$ cat src/rtl/mem_wb_stage.sv
// MEM/WB pipeline register and writeback mux: extracts sub-word loads and drives the register-file write port.
// Optional retired-instruction counter enabled by defining MEM_WB_RETIRE_CNT_EN.
module mem_wb_stage #(
  parameter int XLEN = 32
) (
  input  logic            clk,
  input  logic            rst,
  input  logic            stall,
  input  logic            flush,
  input  logic            in_valid,
  input  logic            in_regWrite,
  input  logic [4:0]      in_rd,
  input  logic [1:0]      in_wbSel,
  input  logic [2:0]      in_funct3,
  input  logic [XLEN-1:0] in_aluResult,
  input  logic [XLEN-1:0] in_memData,
  input  logic [XLEN-1:0] in_pc4,
  input  logic [XLEN-1:0] in_imm,
  output logic [4:0]      writeReg,
  output logic            regWrite,
  output logic [XLEN-1:0] writeData,
  output logic            wb_valid,
  output logic            misalign
`ifdef MEM_WB_RETIRE_CNT_EN
  ,
  output logic [63:0]     retire_count
`endif
);

  localparam logic [1:0] WB_ALU  = 2'b00;
  localparam logic [1:0] WB_LOAD = 2'b01;
  localparam logic [1:0] WB_PC4  = 2'b10;
  localparam logic [1:0] WB_IMM  = 2'b11;

  typedef struct packed {
    logic            valid;
    logic            reg_write;
    logic [4:0]      rd;
    logic [1:0]      wb_sel;
    logic [2:0]      funct3;
    logic [XLEN-1:0] alu;
    logic [XLEN-1:0] mem;
    logic [XLEN-1:0] pc4;
    logic [XLEN-1:0] imm;
  } stage_t;

  stage_t stage_d, stage_q;

  // Flush beats stall so a bubble can enter even while the stage is held.
  always_comb begin
    stage_d = stage_q;
    if (flush) begin
      stage_d = '0;
    end else if (!stall) begin
      stage_d.valid     = in_valid;
      stage_d.reg_write = in_regWrite;
      stage_d.rd        = in_rd;
      stage_d.wb_sel    = in_wbSel;
      stage_d.funct3    = in_funct3;
      stage_d.alu       = in_aluResult;
      stage_d.mem       = in_memData;
      stage_d.pc4       = in_pc4;
      stage_d.imm       = in_imm;
    end
  end

  always_ff @(posedge clk) begin
    if (rst) stage_q <= '0;
    else     stage_q <= stage_d;
  end

  logic [1:0]      addr_lo;
  logic [7:0]      load_byte;
  logic [15:0]     load_half;
  logic [XLEN-1:0] load_data;
  logic            misalign_raw;

  assign addr_lo = stage_q.alu[1:0];

  always_comb begin
    load_byte = 8'h00;
    case (addr_lo)
      2'd0: load_byte = stage_q.mem[7:0];
      2'd1: load_byte = stage_q.mem[15:8];
      2'd2: load_byte = stage_q.mem[23:16];
      2'd3: load_byte = stage_q.mem[31:24];
      default: load_byte = 8'h00;
    endcase
    load_half = addr_lo[1] ? stage_q.mem[31:16] : stage_q.mem[15:0];
  end

  // Unused funct3 codes behave like LW, including the alignment check.
  always_comb begin
    load_data    = stage_q.mem;
    misalign_raw = (addr_lo != 2'b00);
    case (stage_q.funct3)
      3'b000: begin
        load_data    = {{(XLEN-8){load_byte[7]}}, load_byte};
        misalign_raw = 1'b0;
      end
      3'b100: begin
        load_data    = {{(XLEN-8){1'b0}}, load_byte};
        misalign_raw = 1'b0;
      end
      3'b001: begin
        load_data    = {{(XLEN-16){load_half[15]}}, load_half};
        misalign_raw = addr_lo[0];
      end
      3'b101: begin
        load_data    = {{(XLEN-16){1'b0}}, load_half};
        misalign_raw = addr_lo[0];
      end
      default: begin
        load_data    = stage_q.mem;
        misalign_raw = (addr_lo != 2'b00);
      end
    endcase
  end

  always_comb begin
    writeData = stage_q.alu;
    case (stage_q.wb_sel)
      WB_ALU:  writeData = stage_q.alu;
      WB_LOAD: writeData = load_data;
      WB_PC4:  writeData = stage_q.pc4;
      WB_IMM:  writeData = stage_q.imm;
      default: writeData = stage_q.alu;
    endcase
  end

  assign misalign = stage_q.valid & (stage_q.wb_sel == WB_LOAD) & misalign_raw;
  // x0 is filtered here as well so regWrite reflects a real architectural write.
  assign regWrite = stage_q.valid & stage_q.reg_write & (stage_q.rd != 5'd0) & ~misalign;
  assign writeReg = stage_q.rd;
  assign wb_valid = stage_q.valid;

`ifdef MEM_WB_RETIRE_CNT_EN
  logic [63:0] retire_count_d, retire_count_q;
  logic        retire_fire;

  // The held instruction retires when it leaves the stage, whether by capture or flush.
  assign retire_fire = stage_q.valid & (~stall | flush);

  always_comb begin
    retire_count_d = retire_count_q;
    if (retire_fire) retire_count_d = retire_count_q + 64'd1;
  end

  always_ff @(posedge clk) begin
    if (rst) retire_count_q <= '0;
    else     retire_count_q <= retire_count_d;
  end

  assign retire_count = retire_count_q;
`endif

endmodule

$ cat config.mk
export PLATFORM = asap7
export DESIGN_NAME = mem_wb_stage
export DESIGN_NICKNAME = d
export VERILOG_FILES = /design/src/rtl/mem_wb_stage.sv
export SDC_FILE = /design/constraint.sdc
export NUM_CORES = 1
export LEC_CHECK = 0
export ABC_AREA = 1
export BUFFER_PORTS_ARGS = -buffer_cell BUFx2_ASAP7_75t_R
export CAP_MARGIN = 20
export CORE_ASPECT_RATIO = 0.5
export CORE_MARGIN = 0.5
export CORE_UTILIZATION = 60
export CORNER = TC
export DETAILED_ROUTE_END_ITERATION = 7
export GPL_TIMING_DRIVEN = 0
export PLACE_DENSITY = 0.88
export SETUP_SLACK_MARGIN = 15.0
export SLEW_MARGIN = 25
export SYNTH_ARGS = -nofsm -noshare
export SYNTH_HDL_FRONTEND = slang
export SYNTH_SLANG_ARGS = --single-unit
$ cat constraint.sdc
# times in ps, capacitances in fF
create_clock -name clk -period 560 [get_ports clk]
set_input_delay 112 -clock clk [delete_from_list [all_inputs] [get_ports clk]]
set_output_delay 112 -clock clk [all_outputs]
set_load 10 [all_outputs]
==> reports/qor.txt, run 1 <==
Status -> completed
Largest family of logic cells by synthesized area -> compound AO/OA/AOI/OAI gates
Die Span Y -> 10.3 um
Largest cells by area after synthesis -> DFFHQNx1 39%, OA211x2 18%, NAND2x1 14%
Largest net degree at the start of global routing -> 17
Post-synthesis xor/xnor area fraction -> 0%
Sequential fraction of the synthesis area -> 39.1%
Mapped Nets -> 935
DRC Markers -> 0
Yosys warnings -> 1
Switching power -> 0.220 mW
Total grt overflow -> 0
Tot Pwr -> 0.791 mW
CTS resizes -> 0
Reg2Reg Launch Point -> stage_q[129]
Die Wd -> 19.7 um
Fill count -> 861
FMAX -> 2.02 GHz
1st-pass router iterations -> 4
Synth cell types -> 27
Starting Density -> 61.2%
Sequential power share -> 40.8%
Setup tns final -> 0 ps
FF-to-FF path depth -> 4
Port-buffer cells -> 182
RSZ-0062 raised after global routing -> no
Critical setup path kind -> flip-flop to output pin
Area post-placement -> 120 um^2
Post-CTS setup buffer count -> 0
Clock power share -> 43.3%
Mapped Area -> 104 um^2
Share of the synthesized area in the top cell type -> 39.1%
First-pass GRT wire length -> 3.82 mm
Hold Slack -> 56.4 ps
Placeable Area -> 171 um^2
Adder-Cell Fraction of Synth Area -> 0%
Die area -> 203 um^2
Synth area leader -> DFFHQNx1
Post-synthesis simple-gate area fraction -> 23.3%
Vias -> 8606
Clock Tree Root -> BUFx4
Crit path DAT -> 384 ps
Htree depth -> 4
Share of cells above drive strength 1 -> 47.8%
Cell count after synthesis -> 791
Final period utilization -> 88.5%
Hold path cells -> 2
Nets -> 1136
Final Critical Period -> 496 ps
Gr usage total -> 14.9%
Via density -> 8.02
Num ports -> 184
1st-iter DRT viols -> 140
Core Rows -> 34
Clock sinks -> 140
Routed Antenna Nets -> 0
Reg-to-reg endpoint -> stage_q[129]
Ys flop type -> DFFHQNx1
Final Util -> 74.2%
Dpl hpwl -> 1.90 mm
Clock Skew -> 0 ps
Worst Hold End -> stage_q[23]
Synth async-reset ratio -> 0%
Most frequent cells after synthesis -> 162 x NAND2x1, 158 x OA211x2, 140 x DFFHQNx1
Reg2reg setup slack -> 342 ps
Routed WL per cell -> 2.34 um
Worst Max-Slew Pin Slew -> 75.2 ps
Peak supply drop -> 0.00249 V
Maxcap violations -> 0
Final Hold Fails -> 0
Final wirelength -> 2.51 mm
Finish-stage setup viols -> 0
Rel. slew slack -> 76.5%
Worst-path clk slew -> 16 ps
PwrDens -> 6250 mW/mm^2
Crit end category -> output pin
Required time of the critical path -> 448 ps
Num CTS Buffers -> 17
Max Buffers Root-to-Sink -> 2
Comb power frac -> 15.9%
Worst-Skew Late Latency -> 85 ps
Max FO, Critical Path -> 10
Switching Fraction -> 27.8%
Syn-to-layout area delta -> 21.1%
# diodes -> 0
Post-route cell area -> 126 um^2
Seq cells post-synth -> 140
Compound-Gate Fraction of Synth Area -> 29.5%
Hold Startpoint -> in_imm[23]
Int Pwr -> 0.571 mW
CTS Hold Bufs -> 0
Top-count cell post-synth -> NAND2x1
Pins over their slew limit -> 0
TritonCTS clock tree -> done
Final GP Congestion -> 0.578
Vias in the first global route -> 7907
CP startpoint kind -> flip-flop
Min-Delay Path Class -> primary input to flip-flop
Avg Cell Area, Syn -> 0.132 um^2
Leakage -> 114 nW
-- flip-flops by register name, summed over array words and instances (netlist names) --
signal    flops
wb_valid      1
writeReg      5
addr_lo       2
stage_q     132
-- worst max-delay path by stage --
stage / start / end / cells after the start
floorplan: addr_lo[1] / writeData[30] / 8
global placement: stage_q[128] / writeData[29] / 7
detailed placement: addr_lo[0] / writeData[30] / 7
CTS: addr_lo[0] / writeData[30] / 7
global route: addr_lo[0] / writeData[30] / 7
finish: addr_lo[0] / writeData[30] / 7
-- final cells by class --
class | instances | area [um^2] | share of cell area (%)
Multi-Input combinational cell | 517 | 55.1 | 43.6
Sequential cell | 140 | 40.8 | 32.3
Timing Repair Buffer | 182 | 13.3 | 10.5
Buffer | 75 | 5.83 | 4.61
Clock buffer | 23 | 5.21 | 4.12
Inverter | 59 | 2.67 | 2.11
Tap cell | 68 | 1.98 | 1.57
Clock inverter | 9 | 1.59 | 1.26
-- cell usage in the layout (no fill, tap or decap), types with 18 or more instances in the layout --
master    count
AOI22x1      18
BUFx10       18
INVx1        56
BUFx2       248
OR3x1        29
OA211x2     158
OAI21x1      41
NOR2x1       37
DFFHQNx1    140
OA21x2       19
NAND2x1     162
-- cell families after synthesis --
kind of cell / count (synthesis)
compound gates: 259
buf+inv: 134
flops: 140
simple gates: 258
-- layer usage --
layer	wire length, um	GRT usage (%)	vias to the layer above
M7	0	0	-
M6	2	0	0
M5	84	3.61	3
M4	380	5.10	166
M3	1160	28.3	828
M2	883	36.1	4457
M1	-	-	3152
-- worst max-delay path: stages, from the launching register on --
cell and delay, ps:
DFFHQNx1 76, INVx1 37, OAI21x1 24, AOI21x1 42, BUFx6f 38, NOR3x1 16
OAI21x1 18, BUFx2 42
-- through the flow --
stage	std cells	setup slack, ps
finish	1073	64.5
global route	1073	57.5
CTS	1073	69.3
detailed placement	1041	163
global placement	1041	167
floorplan	791	192
-- power groups by stage --
stage | clock (mW) | sequential, mW | combinational, mW
detailed placement | 0 | 0.332 | 0.124
global placement | 0 | 0.332 | 0.123
floorplan | 0 | 0.330 | 0.0920
CTS | 0.343 | 0.323 | 0.125
finish | 0.342 | 0.323 | 0.125
global route | 0.351 | 0.323 | 0.130
(Power assumes the default switching activity.)
==> inputs of run 2 (changes only) <==
--- a/config.mk
+++ b/config.mk
@@ -5,16 +5,15 @@
 export SDC_FILE = /design/constraint.sdc
 export NUM_CORES = 1
 export LEC_CHECK = 0
-export ABC_AREA = 1
-export BUFFER_PORTS_ARGS = -buffer_cell BUFx2_ASAP7_75t_R
+export BUFFER_PORTS_ARGS = -buffer_cell BUFx4_ASAP7_75t_R
 export CAP_MARGIN = 20
 export CORE_ASPECT_RATIO = 0.5
 export CORE_MARGIN = 0.5
-export CORE_UTILIZATION = 60
+export CORE_UTILIZATION = 59
 export CORNER = TC
 export DETAILED_ROUTE_END_ITERATION = 7
 export GPL_TIMING_DRIVEN = 0
-export PLACE_DENSITY = 0.88
+export PLACE_DENSITY = 0.87
 export SETUP_SLACK_MARGIN = 15.0
 export SLEW_MARGIN = 25
 export SYNTH_ARGS = -nofsm -noshare
==> run 2 against run 1 <==
Combinational power up 23%. Routed wire length up 4.7%. First-iteration DRC count up 46%. Critical path depth up 1. Synthesized cell count down 3.4%. Sequential power about the same. Via count down 1.2%. Clock skew unchanged. Utilization up 1.9 points. Largest power group unchanged.
==> reports/qor.txt, run 2 <==
Top-count cell post-synth -> OA211x2
Final GP Congestion -> 0.646
Fill count -> 844
Clock power share -> 42.7%
Leakage -> 126 nW
Total grt overflow -> 0
Final Hold Fails -> 0
Int Pwr -> 0.613 mW
Maxcap violations -> 0
Finish-stage setup viols -> 0
Rel. slew slack -> 73.8%
Share of the synthesized area in the top cell type -> 40.0%
CTS Hold Bufs -> 0
Final wirelength -> 2.63 mm
Htree depth -> 4
Setup tns final -> 0 ps
Starting Density -> 60.1%
Num CTS Buffers -> 17
Area post-placement -> 123 um^2
Crit end category -> output pin
Share of cells above drive strength 1 -> 58.2%
Max Buffers Root-to-Sink -> 2
Dpl hpwl -> 2.06 mm
CP Cell Sequence -> BUFx3 > INVx2 > NAND2x1 > OR4x1 > BUFx6f > BUFx12f > NAND2x2 > BUFx4
Slowest cell delay on critical path -> 50 ps
Seq cells post-synth -> 140
Die area -> 202 um^2
Die Wd -> 19.6 um
Final period utilization -> 88.9%
Largest cells by area after synthesis -> DFFHQNx1 40%, OA211x2 17%, NAND2x1 12%
First-pass GRT wire length -> 3.97 mm
Critical setup path kind -> flip-flop to output pin
TritonCTS clock tree -> done
Tot Pwr -> 0.830 mW
WP buf/inv -> 5
Min-Delay Path Class -> primary input to flip-flop
Avg Cell Area, Syn -> 0.134 um^2
Via density -> 8.13
Worst-Skew Late Latency -> 84 ps
Worst Max-Slew Pin Slew -> 84.0 ps
Synth cell types -> 32
CP top delay family -> buffers and inverters
Post-route cell area -> 129 um^2
Placeable Area -> 170 um^2
Crit path DAT -> 386 ps
Switching Fraction -> 26.1%
Max FO, Critical Path -> 10
Mapped Area -> 102 um^2
Num ports -> 184
1st-iter DRT viols -> 205
Vias in the first global route -> 7820
Max reg flops -> 132
Cell count after synthesis -> 764
Comb power frac -> 18.6%
Ys flop type -> DFFHQNx1
Clock Tree Root -> BUFx4
CP startpoint kind -> flip-flop
Switching power -> 0.216 mW
Synth area leader -> DFFHQNx1
Port-buffer cells -> 182
Status -> completed
Highest-delay cell along the critical path -> DFFHQNx1
Clock Skew -> 0 ps
Largest net degree at the start of global routing -> 17
Sequential fraction of the synthesis area -> 40.0%
PwrDens -> 6420 mW/mm^2
Core Rows -> 34
DRC Markers -> 0
FMAX -> 2.01 GHz
1st-pass router iterations -> 6
Synth async-reset ratio -> 0%
Most frequent cells after synthesis -> 146 x OA211x2, 140 x DFFHQNx1, 136 x NAND2x1
Yosys warnings -> 1
Most frequent cells in the layout -> 183 x BUFx4, 146 x OA211x2, 140 x DFFHQNx1
Gr usage total -> 15.7%
RSZ-0062 raised after global routing -> no
Clock sinks -> 140
Required time of the critical path -> 448 ps
Final Critical Period -> 498 ps
# diodes -> 0
Routed Antenna Nets -> 0
Worst-path clk slew -> 18 ps
Syn-to-layout area delta -> 26.6%
Pins over their slew limit -> 0
Nets -> 1109
CTS resizes -> 0
Mapped Nets -> 908
Post-CTS setup buffer count -> 0
Most common cell after layout, fill and taps aside -> BUFx4
Sequential power share -> 38.7%
Largest register by flop count -> stage_q
Peak supply drop -> 0.00275 V
Vias -> 8500
Routed WL per cell -> 2.51 um
Die Span Y -> 10.3 um
==> run 2: worst register-to-register path, stage delays in order, from the launching register on <==
cell and delay, ps:
DFFHQNx1 55, INVx1 18, BUFx2 40, BUFx2 44
OA211x2 35
==> run 2: power groups by stage <==
stage,Clock (mW),Combinational (mW),Sequential [mW]
finish,0.354,0.154,0.321
global route,0.362,0.159,0.321
CTS,0.353,0.153,0.321
floorplan,0,0.104,0.329
detailed placement,0,0.152,0.330
global placement,0,0.151,0.330
==> run 2: cell families after synthesis <==
group                  count (synthesis)  share of synthesized area (%)
flip-flops                           140                           40.0
AND/OR/NAND/NOR                      256                           22.8
buffers and inverters                106                           7.21
AO/OA/AOI/OAI                        262                           30.0
==> run 2: final timing paths <==
| path | start | cells past startpoint | slack, ps | to |
|---|---|---|---|---|
| worst min register to register | stage_q[107] | 2 | 71 | stage_q[107] |
| worst max-delay path | stage_q[131] | 8 | 62 | writeData[25] |
| worst max register to register | stage_q[129] | 4 | 359 | stage_q[129] |
| worst min-delay path | in_memData[8] | 2 | 64 | stage_q[72] |
==> run 2: per-layer routing <==
layer	global-route usage, %	part of all wire, %	routed length [um]
M6	0	0	0
M5	3.62	3.2	85
M4	5.83	17	451
M2	39.2	36	939
M7	0	0	0
M3	28.4	44	1150
==> run 2: layout make-up <==
cell class	instances	area (um^2)	share of cell area, %
clock inverter	6	0.831	0.643
tap	68	1.98	1.53
sequential	140	40.8	31.6
inverter	28	1.27	0.981
clock buffer	25	5.76	4.45
buffer	78	6.09	4.71
timing repair buffer	182	18.6	14.4
multi-input combinational	518	54.0	41.7
==> run 2: metrics by stage <==
stage	instances	utilization, %	hold slack (ps)	worst slack, ps
global placement	1014	72.2	69.6	161
CTS	1045	76.1	65.2	70.4
global route	1045	76.1	60.8	55.6
detailed placement	1014	72.2	71.3	162
finish	1045	76.1	63.8	62.2
floorplan	764	-	66.4	192
